## src/rtl/note_sequencer_pkg.sv

```systemverilog
// Shared definitions for the song sequencer and the keyboard-play path:
// note codes, divisor derivation, ROM word layout and FSM encoding.
package note_sequencer_pkg;

  localparam int unsigned DIV_W          = 32;
  localparam int unsigned CODE_W         = 4;
  localparam int unsigned UNITS_W        = 4;
  localparam int unsigned DEFAULT_CLK_HZ = 50_000_000;

  localparam logic [CODE_W-1:0] NOTE_DO1 = 4'b0001;
  localparam logic [CODE_W-1:0] NOTE_RE  = 4'b0011;
  localparam logic [CODE_W-1:0] NOTE_MI  = 4'b0101;
  localparam logic [CODE_W-1:0] NOTE_FA  = 4'b1001;
  localparam logic [CODE_W-1:0] NOTE_SOL = 4'b0111;
  localparam logic [CODE_W-1:0] NOTE_LA  = 4'b1011;
  localparam logic [CODE_W-1:0] NOTE_SI  = 4'b1101;
  localparam logic [CODE_W-1:0] NOTE_DO2 = 4'b1111;

  localparam logic [DIV_W-1:0] NO_SOUND   = '0;
  localparam logic [7:0]       END_MARKER = 8'h00;

  typedef enum logic [2:0] {
    ST_IDLE,
    ST_FETCH,
    ST_LOAD,
    ST_PLAY,
    ST_GAP
  } state_t;

  typedef struct packed {
    logic [CODE_W-1:0]  code;
    logic [UNITS_W-1:0] units;
  } rom_word_t;

  // Divisor = clk_hz / tone frequency, truncated; unknown codes are rests.
  function automatic logic [DIV_W-1:0] note_divisor(input logic [CODE_W-1:0] code,
                                                    input int unsigned clk_hz);
    case (code)
      NOTE_DO1: note_divisor = DIV_W'(clk_hz / 523);
      NOTE_RE:  note_divisor = DIV_W'(clk_hz / 587);
      NOTE_MI:  note_divisor = DIV_W'(clk_hz / 659);
      NOTE_FA:  note_divisor = DIV_W'(clk_hz / 698);
      NOTE_SOL: note_divisor = DIV_W'(clk_hz / 783);
      NOTE_LA:  note_divisor = DIV_W'(clk_hz / 880);
      NOTE_SI:  note_divisor = DIV_W'(clk_hz / 987);
      NOTE_DO2: note_divisor = DIV_W'(clk_hz / 1046);
      default:  note_divisor = NO_SOUND;
    endcase
  endfunction

endpackage

```

## src/rtl/note_sequencer_lut.sv

```systemverilog
// Combinational note code to tone divisor lookup; shared with keyboard play.
module note_lut
  import note_sequencer_pkg::*;
#(
  parameter int unsigned CLK_HZ = DEFAULT_CLK_HZ
) (
  input  logic [3:0]  code,
  output logic [31:0] divisor_c
);

  always_comb begin
    divisor_c = note_divisor(code, CLK_HZ);
  end

endmodule

```

## src/rtl/note_sequencer.sv

```systemverilog
// Song ROM sequencer: fetches note words, holds each tone for its duration,
// then inserts a silence gap. Start/stop/pause/loop control from board keys.
module note_sequencer
  import note_sequencer_pkg::*;
#(
  parameter int unsigned CLK_HZ     = DEFAULT_CLK_HZ,
  parameter int unsigned TICK_DIV   = 5_000_000,
  parameter int unsigned GAP_CYCLES = 500_000,
  parameter int unsigned ADDR_W     = 8
) (
  input  logic              clk_in,
  input  logic              reset,
  input  logic              start,
  input  logic              stop,
  input  logic              pause,
  input  logic              loop_en,
  output logic [ADDR_W-1:0] rom_addr,
  output logic              rom_rd,
  input  logic [7:0]        rom_data,
  output logic [31:0]       divisor,
  output logic              playing,
  output logic              note_strobe,
  output logic              done
);

  localparam logic [31:0] TICK_W   = 32'(TICK_DIV);
  localparam logic [31:0] GAP_LOAD = 32'(GAP_CYCLES - 1);

  state_t      state;
  logic [3:0]  code_q;
  logic [31:0] dur_cnt;
  logic [31:0] gap_cnt;

  rom_word_t   word_c;
  logic [31:0] units_c;
  logic [31:0] dur_load_c;
  logic [3:0]  lut_code_c;
  logic [31:0] lut_div_c;

  // A zero units field stands for the longest note, 16 units.
  always_comb begin
    word_c     = rom_word_t'(rom_data);
    units_c    = (word_c.units == 4'd0) ? 32'd16 : 32'(word_c.units);
    dur_load_c = (units_c * TICK_W) - 32'd1;
    lut_code_c = (state == ST_LOAD) ? word_c.code : code_q;
  end

  note_lut #(
    .CLK_HZ(CLK_HZ)
  ) u_note_lut (
    .code      (lut_code_c),
    .divisor_c (lut_div_c)
  );

  always_ff @(posedge clk_in) begin
    if (reset) begin
      state       <= ST_IDLE;
      code_q      <= '0;
      dur_cnt     <= '0;
      gap_cnt     <= '0;
      rom_addr    <= '0;
      rom_rd      <= 1'b0;
      divisor     <= NO_SOUND;
      playing     <= 1'b0;
      note_strobe <= 1'b0;
      done        <= 1'b0;
    end else begin
      rom_rd      <= 1'b0;
      note_strobe <= 1'b0;
      done        <= 1'b0;
      if (stop) begin
        state    <= ST_IDLE;
        rom_addr <= '0;
        divisor  <= NO_SOUND;
        playing  <= 1'b0;
        dur_cnt  <= '0;
        gap_cnt  <= '0;
      end else begin
        case (state)
          ST_IDLE: begin
            divisor <= NO_SOUND;
            if (start) begin
              state    <= ST_FETCH;
              rom_addr <= '0;
              rom_rd   <= 1'b1;
              playing  <= 1'b1;
            end
          end
          ST_FETCH: begin
            state <= ST_LOAD;
          end
          ST_LOAD: begin
            if (rom_data == END_MARKER) begin
              if (loop_en) begin
                state    <= ST_FETCH;
                rom_addr <= '0;
                rom_rd   <= 1'b1;
              end else begin
                state   <= ST_IDLE;
                playing <= 1'b0;
                done    <= 1'b1;
              end
            end else begin
              state       <= ST_PLAY;
              code_q      <= word_c.code;
              divisor     <= lut_div_c;
              dur_cnt     <= dur_load_c;
              note_strobe <= 1'b1;
            end
          end
          // Pause silences the tone but keeps the count; release restores it.
          ST_PLAY: begin
            if (pause) begin
              divisor <= NO_SOUND;
            end else if (dur_cnt == 32'd0) begin
              state   <= ST_GAP;
              divisor <= NO_SOUND;
              gap_cnt <= GAP_LOAD;
            end else begin
              dur_cnt <= dur_cnt - 32'd1;
              divisor <= lut_div_c;
            end
          end
          ST_GAP: begin
            if (!pause) begin
              if (gap_cnt == 32'd0) begin
                state    <= ST_FETCH;
                rom_addr <= rom_addr + ADDR_W'(1);
                rom_rd   <= 1'b1;
              end else begin
                gap_cnt <= gap_cnt - 32'd1;
              end
            end
          end
          default: begin
            state   <= ST_IDLE;
            divisor <= NO_SOUND;
            playing <= 1'b0;
          end
        endcase
      end
    end
  end

endmodule

```

## config.mk

```make
export PLATFORM = ihp-sg13g2
export DESIGN_NAME = note_sequencer
export DESIGN_NICKNAME = d
export VERILOG_FILES = /design/src/rtl/note_sequencer_pkg.sv /design/src/rtl/note_sequencer_lut.sv /design/src/rtl/note_sequencer.sv
export SDC_FILE = /design/constraint.sdc
export NUM_CORES = 1
export LEC_CHECK = 0
export BUFFER_PORTS_ARGS = -buffer_cell sg13g2_buf_2
export CORE_UTILIZATION = 30
export DETAILED_ROUTE_END_ITERATION = 16
export GPL_ROUTABILITY_DRIVEN = 0
export MAX_ROUTING_LAYER = Metal4
export SYNTH_ARGS = -nofsm -noshare
export SYNTH_HDL_FRONTEND = slang
export SYNTH_SLANG_ARGS = --single-unit
```

## constraint.sdc

```tcl
create_clock -name clk_in -period 1.3 [get_ports clk_in]
set_input_delay 0.13 -clock clk_in [delete_from_list [all_inputs] [get_ports clk_in]]
set_output_delay 0.13 -clock clk_in [all_outputs]
set_load 0.05 [all_outputs]
```

# After elaboration in Yosys (flattened, before gate mapping)
# Memory sizes are Yosys's and may differ from the RTL's.
# Cells that the tools add are included.
# totals
ff_bits,115
romBits,256
inputBits,14
elab_cells,97
mem_count,1
# op_classes
add_sub_neg,4
n_mul,1
eq_ne,15
mux,41
bitwise_logic,5
reduce_logical,20
# memory_table
memory,depth,width,read_ports,rd_clocked_by_memory_dff,write_ports,line_no,text
(name not given),16,16,1,0,0,note_sequencer_pkg.sv:38,case (code)
# op_table
cell,count
$mux W32,10
$pmux W32 S2,2
$pmux W32 S3,1
$logic_not A32 Y1,2
$sub A32 B1 Y32 const B,2
$mux W8,5
$sub A28 B1 Y29 const B,1
$pmux W8 S3,1
$mul A5 B17 Y22 const B,1
$ne A2 B2 Y1 const B,10
$mux W3,6
$pmux W3 S5,1
$mux W1,11
$reduce_and A5 Y1,2
$add A8 B1 Y8 const B,1
$logic_not A8 Y1,1
$reduce_and A4 Y1,2
$eq A3 B2 Y1 const B,2
$pmux W1 S3,2
$reduce_and A6 Y1,1
$reduce_or A3 Y1,2
$mux W5,1
$not A1 Y1,5
$logic_not A4 Y1,1
11 further kinds,13

# Depth between registers and ports, before layout
# Gate-level depths: netlist of the first run.
# depth
word_depth,6
ltp_mapped,10

# Hierarchy
# Synthesis of the first run repeated with hierarchy kept, for this count alone.
# hier_totals
hier_cells,899
area_unflattened_um2,12843.6
# modules_own_cells
mod,n_inst,cells_each,area_per_inst_um2
note_sequencer,1,843,12335.5
note_lut,1,56,508.0

# Least setup slack after synthesis of the first run
# OpenSTA, ideal clock, no wires.
# synth_timing
path_kind,register to register
startpoint,register dur_cnt[0]
endpoint,register dur_cnt[8]
setup_time_ps,126
t_arrival_ps,1298
setup_slack_ps,-124
stages_incl_launch_ff,11
path_buffers,4
cell_sequence,dfrbpq_1 > buf_8 > nor3_2 > nand4_1 > buf_4 > nor4_2 > or2_1 > buf_4 > buf_8 > o21ai_1 > a21oi_1
# synth_between
elab_chain_len,4
word_cells_on_any_way,7
cone_classes,1 x add/sub; 1 x eq/ne; 3 x mux; 2 x reduce/logical
# synth_lines
element,line_no,text
from (decl),note_sequencer.sv:31,logic [31:0] dur_cnt;
from (signal assigned),note_sequencer.sv:107,dur_cnt <= dur_load_c;
from (signal assigned),note_sequencer.sv:120,dur_cnt <= dur_cnt - 32'd1;
$sub A32 B1 Y32,note_sequencer.sv:120,
$mux W32,note_sequencer.sv:115,end else if (dur_cnt == 32'd0) begin
$mux W32,note_sequencer.sv:113,if (pause) begin
$pmux W32 S2,note_sequencer.sv:79,case (state)
# Parallel ways exist; a longest one is shown, timed or not. The select of a mux whose other input is x is not followed.
# A chain may end at the register's enable or synchronous reset.

# Final worst setup path of the first run
# layout_timing
startpoint,register gap_cnt[18]
endpoint,register gap_cnt[24]
# layout_between
elab_chain_len,4
word_cells_on_any_way,7
cone_classes,1 x add/sub; 1 x eq/ne; 3 x mux; 2 x reduce/logical
# layout_lines
element,line_no,text
from (decl),note_sequencer.sv:32,logic [31:0] gap_cnt;
from (signal assigned),note_sequencer.sv:131,gap_cnt <= gap_cnt - 32'd1;
$sub A32 B1 Y32,note_sequencer.sv:131,
$mux W32,note_sequencer.sv:126,if (gap_cnt == 32'd0) begin
$mux W32,note_sequencer.sv:125,if (!pause) begin
$pmux W32 S2,note_sequencer.sv:79,
# Parallel ways exist; a longest one is shown, timed or not. The select of a mux whose other input is x is not followed.

==> run metrics, run 1 <==
run status=finished with violations; violations in the final reports=max-fanout violations, negative setup slack; period utilisation layout=121%; clock insertion delay at the later pin of the skew report=0.31 ns; static leakage=approximately 1400 nW; fin cells=around 1200; number of buffers on the longest clock path=2; post-synthesis instance area=between 0.01 and 0.015 mm2; top cell types by occurrence after synthesis=dfrbpq_1 (98), o21ai_1 (96), a21oi_1 (91); clock-pin slew of the registers on the worst-case setup and hold paths=~0.03 ns; number of I/O pins=between 50 and 60; post-route setup slack=-0.269 ns; fraction of layout cells with a size suffix above 1=19.4%; cell type with the highest aggregate area in the netlist=dfrbpq_1; Cell Chain, Critical Path=nor4_2, buf_2, and4_1, nand3_1, a22oi_1, buf_2, buf_8, o21ai_1, a21oi_1; Well Taps=0; post-synthesis register bit count=98; maximum number of pins on one net before global-route repair=17; global route total overflow=0; fraction of post-synthesis cell area in the top cell type by area=roughly two fifths; worst slew pin tran=around 0.3 ns; startpoint class of the critical path=flip-flop; Layout Skew=0.0150 ns; global-route usage over all layers=a little under a tenth; Metal2 Wirelength=roughly 14 mm; largest cells by area after synthesis=dfrbpq_1 (42%), o21ai_1 (7.5%), a21oi_1 (7.1%); Die Footprint=approximately 0.053 mm2; startpoint of the tightest hold check path=loop_en; clock root cell=buf_8; post-DR vias/cell=roughly 5.8; number of rows in the core area=about 50; max-slew headroom at the worst pin=between 80 and 90%; diodes inserted=0; utilization after layout=42.4%; cell with the most instances after synthesis=dfrbpq_1; timing-limited maximum frequency=about 640 MHz; count of final setup violators=89; HPWL after detailed placement=around 20 mm; Metal4 wire length=around 1000 um; number of sinks handled by clock tree synthesis=roughly 100; Yosys warning total=1; top fanout value on the critical path=4; r2r startpoint=gap_cnt[18]; number of antenna violations at the first check in global routing=0; Placement Setup Slack=-0.341 ns; final period demand of the worst path=around 1.6 ns; starting density of the core=roughly 30%; Die Width=roughly 230 um; category of the most critical setup path=reg2reg; H-tree depth reported by CTS=4; total negative setup slack=-14.98 ns; die outline height=approximately 230 um; class of the worst hold path=in2reg; uppermost layer routed=Metal4; fill cell count=approximately 2400; max-capacitance violation count=0; DRC errors left=0; core footprint=approximately 0.038 mm2; distinct cell type count after synthesis=34; Avg Synthesized Cell Area=14.3 um2; post-route ant nets=0; cell occurring most often along the worst timing path=buf_2; final hold viol count=0; first-pass GRT wire length=about 42 mm; CTS tree=done; Critical Path Slowest Stage Cell=a22oi_1; most frequently used flop master after synthesis=dfrbpq_1; total number of nets in the final design=about 1200; CTS buffer count=17; max-fanout violation count=1; register area share after synthesis=about two fifths; post-synthesis cell count=809; CP max stage delay=approximately 0.21 ns; detailed-routing iteration count for the pre-antenna-repair pass=4; I/O Buffers=just over 40; Avg WL per Cell=22.4 um; max-slew violation count=0; DR WL Metal3=between 10 and 15 mm; total number of vias=~6900; CP startpoint=gap_cnt[18]; peak supply drop=9.65 mV; critical path required time=roughly 1.5 ns; Area Growth Syn to Fin=38.5%; total power divided by cell area=~480 mW/mm2; post-detailed-routing wire length=roughly 27 mm; instance count after placement with tap cells included=roughly 1100; via count of the first global-routing pass=approximately 6700; Worst Path Arrival=~1.7 ns; RSZ-0062 raised after global routing=true; Total Power Consumption=7.65 mW; category of the worst setup path capture point=flip-flop; first-iteration detailed-routing DRC count=roughly 440
logic make-up (layout without fill, tap and decap cells):
family / after synthesis / after routing / share of synthesized area (%)
DFF: 98 / 98 / 41.5
muxes: 16 / 16 / 2.51
AOI/OAI and AO/OA: 225 / 225 / 18.9
buffers and inverters: 115 / 385 / 7.65
other: 2 / 114 / 0.126
and+or+nand+nor: 348 / 348 / 28.7
xor gates and xnor gates: 5 / 5 / 0.628
metal layers:
metal | vias to the layer above | track usage [%]
Metal5 | - | -
Metal4 | 0 | 0.0405
Metal3 | 179 | 9.98
Metal2 | 3109 | 16.8
Metal1 | 3573 | -
critical path: cells and delay by family (launching register included):
family | cells | cell delay (ns)
and+or+nand+nor | 3 | 0.52
buffers and inverters | 3 | 0.36
AOI/OAI and AO/OA | 3 | 0.36
DFF | 1 | 0.19
sequential cells by signal, indices dropped and copies added (netlist names):
signal,flops
dur_cnt,32
gap_cnt,32
divisor,15
rom_addr,8
code_q,4
state,3
done,1
note_strobe,1
playing,1
rom_rd,1
power by group:
part / internal, mW / total [mW] / switching [mW]
Sequential: 4.10 / 4.11 / 0.00743
Combinational: 0.297 / 0.701 / 0.404
Clock: 1.88 / 2.84 / 0.960
stage by stage:
| stage | hold slack, ns | instance area (um2) |
|---|---|---|
| 2_1_floorplan | 0.235 | 12500 |
| 3_3_place_gp | 0.273 | 14000 |
| 3_5_place_dp | 0.278 | 14000 |
| 4_1_cts | 0.0577 | 15700 |
| 5_1_grt | 0.0759 | 16000 |
| 6_report | 0.0844 | 16000 |
area by class of cell:
| cell class | instances | area, um2 | area share (%) |
|---|---|---|---|
| multi-input cells | 594 | 6230 | 38.9 |
| flip-flops and latches | 98 | 4820 | 30.1 |
| repair buffers | 323 | 3140 | 19.6 |
| tie cells | 114 | 827 | 5.17 |
| clock buffers | 17 | 749 | 4.68 |
| inverters | 31 | 169 | 1.05 |
| clock inverters | 14 | 76.2 | 0.476 |
path summary, 6_finish.rpt:
check | to | slack (ns) | cells after the start
worst max-delay path | gap_cnt[24] | -0.27 | 9
worst min-delay path | done | 0.08 | 3
worst max register to register | gap_cnt[24] | -0.27 | 9
worst min register to register | divisor[8] | 0.28 | 2
repair_timing:
| action | in CTS | in global routing |
|---|---|---|
| hold buffers | 2 | 0 |
| gates resized for setup | 86 | 50 |
| pin swaps | 79 | 46 |
| setup endpoints to repair | 93 | 95 |
| hold endpoints to repair | 5 | 0 |
| setup buffers | 36 | 20 |
layout by cell type, fill, tap and decap left out, types with 13 or more instances in the layout:
master / instances
nor2b_1: 15
buf_1: 195
o21ai_1: 96
buf_8: 29
a21oi_1: 68
nor4_2: 19
nor2_1: 47
buf_2: 84
and2_1: 18
nand3_1: 31
mux2_1: 16
nand2_1: 68
tiehi: 98
nor3_1: 26
dfrbpq_1: 90
buf_16: 18
tielo: 16
inv_1: 45
nor3_2: 16
a21o_1: 18
nand2b_1: 13
nand4_1: 17
a21oi_2: 23
(Power assumes the default switching activity.)
==> inputs of run 2 (changes only) <==
==> constraint.sdc (replaced) <==
create_clock -name clk_in -period 1.3 [get_ports clk_in]
set_input_delay 0.39 -clock clk_in [delete_from_list [all_inputs] [get_ports clk_in]]
set_output_delay 0.39 -clock clk_in [all_outputs]
set_load 0.05 [all_outputs]
==> run 2 against run 1 <==
Effect of this change:
- the flow still finishes with violations (max-fanout violations, negative setup slack)
- non-clock buffer count unchanged
- sequential cell count unchanged
- largest power group unchanged
- worst hold slack gained 0.20 ns
- first-iteration DRC count is 18% lower
- highest routed layer unchanged
- clock power about the same
- setup slack worse by 0.0041 ns
- clock skew is 0.0081 ns lower
- core utilization shrank 0.64 points
- die area is the same
- cell area decreased by 1.5%
- wire length fell by 1.3%
- final cell count unchanged
==> run metrics, run 2 (same netlist as run 1, synthesis figures left out) <==
timing-limited maximum frequency=636 MHz (was 637 MHz); post-detailed-routing wire length=26.3 mm (was 26.7 mm); post-route ant nets=0 (unchanged); number of sinks handled by clock tree synthesis=98 (unchanged); leading registers by flop count=dur_cnt: 32 flops, gap_cnt: 32 flops, divisor: 15 flops (unchanged); die outline height=231 um (unchanged); worst hold-check slack=0.283 ns (was 0.0844 ns); fill cell count=2379 (was 2382); peak supply drop=16.4 mV (was 9.65 mV); share of power burned in the clock network=37.6% (was 37.1%); commonest non-fill, non-tap cells in the layout=buf_1 (218), tiehi (98), o21ai_1 (96) (was buf_1 (195), tiehi (98), o21ai_1 (96)); Die Footprint=0.0535 mm2 (unchanged); startpoint class of the critical path=flip-flop (unchanged); switching part of the total=18.2% (was 17.9%); period utilisation layout=121% (about the same); first-iteration detailed-routing DRC count=363 (was 442); most common cell after layout, fill and taps aside=buf_1 (unchanged); internal portion of total power=6.23 mW (was 6.28 mW); starting density of the core=30.6% (unchanged); number of rows in the core area=51 (unchanged); max-capacitance violation count=0 (unchanged); RSZ-0062 raised after global routing=true (unchanged); fraction of layout cells with a size suffix above 1=17.0% (was 19.4%); Avg WL per Cell=22.1 um (was 22.4 um); category of the most critical setup path=reg2reg (unchanged); total number of nets in the final design=1193 (unchanged); static leakage=1460 nW (was 1440 nW); clock insertion delay at the later pin of the skew report=0.30 ns (was 0.31 ns); diodes inserted=0 (unchanged); HPWL after detailed placement=20.1 mm (about the same); via count of the first global-routing pass=6834 (was 6697); total number of vias=6828 (was 6861); placed cell area=0.0143 mm2 (was 0.0140 mm2); critical path required time=1.48 ns (was 1.46 ns); number of I/O pins=58 (unchanged); fin cells=1191 (unchanged); run status=finished with violations (unchanged); I/O Buffers=41 (unchanged); CTS buffer count=17 (unchanged); final hold viol count=0 (unchanged); Die Width=231 um (unchanged); Post-Layout Inst Area=0.0158 mm2 (was 0.0160 mm2); number of buffers on the longest clock path=2 (unchanged); power share of the combinational group=8.4% (was 9.2%); core footprint=0.0378 mm2 (unchanged); final period demand of the worst path=1.57 ns (about the same); Worst Path Arrival=1.75 ns (was 1.73 ns); clock-pin slew of the registers on the worst-case setup and hold paths=0.03 ns (about the same); switching pwr=1.38 mW (was 1.37 mW); number of antenna violations at the first check in global routing=0 (unchanged); total power divided by cell area=483 mW/mm2 (was 478 mW/mm2); clock root cell=buf_8 (unchanged); top fanout value on the critical path=8 (was 4); hold buffer count at cts=0 (was 2); max-fanout violation count=1 (unchanged); CTS tree=done (unchanged); Layout Skew=0.00694 ns (was 0.0150 ns); total area of sequential cells=0.00481 mm2 (was 0.00482 mm2); maximum number of pins on one net before global-route repair=17 (unchanged); Well Taps=0 (unchanged); global route total overflow=0 (unchanged); Total Power Consumption=7.61 mW (was 7.65 mW); H-tree depth reported by CTS=4 (unchanged); violations in the final reports=max-fanout violations, negative setup slack (unchanged); total negative setup slack=-15.62 ns (was -14.98 ns); Area Growth Syn to Fin=36.4% (was 38.5%); multi-input logic area=0.00619 mm2 (was 0.00623 mm2); detailed-routing iteration count for the pre-antenna-repair pass=4 (unchanged); instance count after placement with tap cells included=1138 (was 1116); category of the worst setup path capture point=flip-flop (unchanged); first-pass GRT wire length=42.5 mm (was 42.0 mm); count of final setup violators=89 (unchanged); utilization after layout=41.7% (was 42.4%); DRC errors left=0 (unchanged); post-route setup slack=-0.273 ns (was -0.269 ns); max-slew violation count=0 (unchanged); max-slew headroom at the worst pin=89.1% (was 87.8%); worst slew pin tran=0.274 ns (was 0.306 ns); class of the worst hold path=reg2reg (was in2reg); Placement Setup Slack=-0.328 ns (was -0.341 ns); global-route usage over all layers=8.99% (was 9.02%); post-DR vias/cell=5.73 (was 5.76); Flop pwr share=54.0% (was 53.8%)
-- run 2: cell types whose count changed in the layout (fill, tap and decap cells not counted), sizes merged --
| cell | delta |
|---|---|
| dlygate4sd3 | -2 |
| buf | +2 |
-- run 2: critical path: stages, from the launching register on --
cell and delay, ns:
dfrbpq_2 0.19, nor4_2 0.20, nand4_1 0.22, buf_2 0.14, buf_2 0.08, buf_1 0.07
o21ai_1 0.13, a21o_2 0.22, or2_1 0.13, o21ai_1 0.06
-- run 2: final timing paths --
kind                             startpoint          end  slack, ns  cells after the start
worst max-delay path            dur_cnt[12]  divisor[12]      -0.27                      9
worst min-delay path             divisor[8]   divisor[8]       0.28                      2
worst max register to register  dur_cnt[12]  divisor[12]      -0.27                      9
worst min register to register   divisor[8]   divisor[8]       0.28                      2
-- run 2: power groups by stage --
stage | clock network (mW) | logic (mW) | registers, mW
after floorplan | 0 | 0.388 | 4.16
after global placement | 0 | 0.567 | 4.15
after detailed placement | 0 | 0.572 | 4.15
after CTS | 2.92 | 0.599 | 4.11
after global routing | 3.03 | 0.705 | 4.11
final | 2.86 | 0.641 | 4.11
-- run 2: what timing repair did --
action / 4_1_cts / 5_1_grt
setup buffers: 18 / 12
resized for setup: 51 / 34
pin swaps: 59 / 33
endpoints found under the setup margin: 90 / 95
gates cloned: 0 / 0
-- run 2: layout make-up --
| type | instances | area share (%) |
|---|---|---|
| clock buffers | 17 | 4.75 |
| clock inverters | 14 | 0.484 |
| inverters | 31 | 1.07 |
| multi-input cells | 594 | 39.3 |
| flip-flops and latches | 98 | 30.5 |
| tie cells | 114 | 5.25 |
| repair buffers | 323 | 18.6 |
-- run 2: metal layers --
layer   up-vias  global-route usage [%]  part of all wire, %  wire length, um
Metal5        -                       -                    0                0
Metal4        0                   0.146                  3.1              808
Metal2     3096                    16.6                   54            14300
Metal1     3573                       -                    -                -
Metal3      159                    9.91                   43            11200
==> inputs of run 3 (changes only) <==
Settings changed: SLEW_MARGIN set to 20, SYNTH_HIERARCHICAL set to 1.
==> run 3 against run 2 <==
Effect of this change:
- the run still ends with max-fanout violations, negative setup slack unresolved
- power is 36% higher
- worst hold slack got worse by 0.12 ns
- clock power rose by 80%
- highest routed layer unchanged
- critical path type unchanged
- global-route usage increased by 0.38 points
==> run metrics, run 3 <==
fraction of layout cells with a size suffix above 1=21.3% (was 17.0%); placed cell area=0.0163 mm2 (was 0.0143 mm2); top fanout value on the critical path=7 (was 8); first-iteration detailed-routing DRC count=471 (was 363); number of sinks handled by clock tree synthesis=115 (was 98); cell occurring most often along the worst timing path=buf_1; register area share after synthesis=43.9% (was 41.5%); DRC errors left=0 (unchanged); utilization after layout=45.0% (was 41.7%); clock root cell=buf_8 (unchanged); RSZ-0062 raised after global routing=true (unchanged); fill cell count=2577 (was 2379); final hold viol count=0 (unchanged); largest cells by area after synthesis=dfrbpq_1 (44%), o21ai_1 (8.1%), a21oi_1 (4.6%) (was dfrbpq_1 (42%), o21ai_1 (7.5%), a21oi_1 (7.1%)); Post-Layout Inst Area=0.0189 mm2 (was 0.0158 mm2); most frequently used flop master after synthesis=dfrbpq_1 (unchanged); I/O Buffers=57 (was 41); core footprint=0.0421 mm2 (was 0.0378 mm2); clock insertion delay at the later pin of the skew report=0.38 ns (was 0.30 ns); total area of sequential cells=0.00565 mm2 (was 0.00481 mm2); cell with the most instances after synthesis=dfrbpq_1 (unchanged); number of antenna violations at the first check in global routing=0 (unchanged); Area Growth Syn to Fin=47.5% (was 36.4%); final period demand of the worst path=1.50 ns (was 1.57 ns); global-route usage over all layers=9.37% (was 8.99%); period utilisation layout=116% (was 121%); number of buffers on the longest clock path=3 (was 2); post-synthesis instance area=0.0128 mm2 (was 0.0116 mm2); number of I/O pins=58 (unchanged); CTS tree=done (unchanged); count of final setup violators=92 (was 89); total power divided by cell area=546 mW/mm2 (was 483 mW/mm2); top cell types by occurrence after synthesis=dfrbpq_1 (115), o21ai_1 (114), nand2_1 (73) (was dfrbpq_1 (98), o21ai_1 (96), a21oi_1 (91)); global route total overflow=0 (unchanged); total number of vias=7757 (was 6828); cell type with the highest aggregate area in the netlist=dfrbpq_1 (unchanged); maximum number of pins on one net before global-route repair=17 (unchanged); category of the most critical setup path=reg2reg (unchanged); top cell family by delay on the critical path=simple AND/OR/NAND/NOR gates (unchanged); clock-pin slew of the registers on the worst-case setup and hold paths=0.02 ns (was 0.03 ns); commonest non-fill, non-tap cells in the layout=buf_1 (237), tiehi (115), o21ai_1 (114) (was buf_1 (218), tiehi (98), o21ai_1 (96)); detailed-routing iteration count for the pre-antenna-repair pass=5 (was 4); HPWL after detailed placement=22.0 mm (was 20.1 mm); category of the worst setup path capture point=flip-flop (unchanged); max-fanout violation count=1 (unchanged); H-tree depth reported by CTS=5 (was 4); static leakage=1570 nW (was 1460 nW); max-slew headroom at the worst pin=88.5% (was 89.1%); multi-input logic area=0.00653 mm2 (was 0.00619 mm2); Die Footprint=0.0585 mm2 (was 0.0535 mm2); CTS buffer count=49 (was 17); run status=finished with violations (unchanged); post-synthesis register bit count=115 (was 98); post-synthesis cell count=899 (was 809); Critical Path Slowest Stage Cell=or4_1 (was nand4_1); Avg Synthesized Cell Area=14.3 um2 (about the same); post-DR vias/cell=5.55 (was 5.73); Yosys warning total=4 (was 1); peak supply drop=10.3 mV (was 16.4 mV); Die Width=242 um (was 231 um); max-slew violation count=0 (unchanged); timing-limited maximum frequency=666 MHz (was 636 MHz); max-capacitance violation count=0 (unchanged); distinct cell type count after synthesis=36 (was 34); number of rows in the core area=54 (was 51); Layout Skew=0.0223 ns (was 0.00694 ns); critical path required time=1.54 ns (was 1.48 ns); CP max stage delay=0.23 ns (was 0.22 ns); Cell Chain, Critical Path=or4_1, buf_1, nor3_2, buf_2, nand3_1, buf_1, buf_1, or3_1, a21oi_1, a221oi_1 (was nor4_2, nand4_1, buf_2, buf_2, buf_1, o21ai_1, a21o_2, or2_1, o21ai_1); fraction of post-synthesis cell area in the top cell type by area=43.9% (was 41.5%); worst slew pin tran=0.288 ns (was 0.274 ns); CP Buf/Inv Count=4 (was 3); via count of the first global-routing pass=7728 (was 6834); Avg WL per Cell=21.5 um (was 22.1 um); hold buffer count at cts=0 (unchanged); most common cell after layout, fill and taps aside=buf_1 (unchanged); post-route setup slack=-0.202 ns (was -0.273 ns); worst hold-check slack=0.167 ns (was 0.283 ns); violations in the final reports=max-fanout violations, negative setup slack (unchanged); starting density of the core=30.5% (was 30.6%); class of the worst hold path=in2reg (was reg2reg); diodes inserted=0 (unchanged); total number of nets in the final design=1401 (was 1193); leading registers by flop count=divisor: 32 flops, dur_cnt: 32 flops, gap_cnt: 32 flops (was dur_cnt: 32 flops, gap_cnt: 32 flops, divisor: 15 flops); startpoint class of the critical path=flip-flop (unchanged); total negative setup slack=-11.03 ns (was -15.62 ns); Worst Path Arrival=1.74 ns (was 1.75 ns); post-detailed-routing wire length=30.1 mm (was 26.3 mm); first-pass GRT wire length=47.9 mm (was 42.5 mm); Well Taps=0 (unchanged); die outline height=242 um (was 231 um); post-route ant nets=0 (unchanged)
[run 3: cell types whose count changed after synthesis, sizes merged, moves of 5 or more]
cell / previous run / this run
nor2: 57 / 65
dfrbpq: 98 / 115
a22oi: 8 / 15
nand4: 17 / 28
nor4: 29 / 35
or4: 2 / 9
o21ai: 96 / 114
nand2b: 13 / 18
a21o: 19 / 7
mux2: 16 / 11
inv: 31 / 65
nor3: 42 / 52
a21oi: 91 / 67
and4: 12 / 7
[run 3: kinds of logic (layout without fill, tap and decap cells)]
logic type | after synthesis | in the layout | share of synthesized area (%)
AOI/OAI and AO/OA | 216 | 216 | 16.3
other | 2 | 131 | 0.113
muxes | 11 | 11 | 1.55
xor gates and xnor gates | 6 | 6 | 0.678
DFF | 115 | 115 | 43.9
and+or+nand+nor | 396 | 396 | 28.9
buffers and inverters | 153 | 523 | 8.58
[run 3: report_power, final]
| group | switching (mW) | internal, mW |
|---|---|---|
| clock network | 1.49 | 3.67 |
| registers | 0.00383 | 4.81 |
| logic | 0.224 | 0.146 |
| total | 1.71 | 8.62 |
[run 3: worst reg2reg max path, delay by kind of cell (launching register included)]
family,cells,stage delay [ns]
buffers and inverters,4,0.43
AND/OR/NAND/NOR,4,0.60
flip-flops,1,0.17
AO/OA/AOI/OAI,2,0.16
[run 3: what timing repair did]
action / CTS / global route
pin swaps: 47 / 44
endpoints found under the setup margin: 108 / 108
setup buffers: 29 / 26
gates resized for setup: 57 / 50
[run 3: metrics by stage]
| step | power (mW) | instances | worst slack (ns) |
|---|---|---|---|
| global route | 10.6 | 1398 | -0.329 |
| finish | 10.3 | 1398 | -0.202 |
| global placement | 5.18 | 1288 | -0.392 |
| CTS | 10.4 | 1377 | -0.200 |
| detailed placement | 5.18 | 1288 | -0.439 |
| floorplan | 5.08 | 1028 | -0.188 |
[run 3: worst paths after layout]
check	start	slack (ns)	end	depth (start not counted)
max reg2reg	gap_cnt[1]	-0.20	gap_cnt[22]	10
min reg2reg	divisor[18]	0.28	divisor[18]	2
min	loop_en	0.17	done	2
max	gap_cnt[1]	-0.20	gap_cnt[22]	10
[run 3: cell type report]
cell class	instances	area share (%)
repair buffers	396	20.5
flip-flops and latches	115	29.8
clock inverters	13	0.374
multi-input cells	629	34.5
inverters	65	1.87
clock buffers	49	7.94
tie cells	131	5.02
[run 3: layer usage]
layer / track usage, % / up-vias / part of all wire (%) / routed length (um)
Metal5: - / - / 0 / 0
Metal4: 0.0149 / 0 / 4.0 / 1190
Metal3: 10.2 / 227 / 40 / 12100
Metal2: 17.7 / 3439 / 56 / 16700
Metal1: - / 4091 / - / -
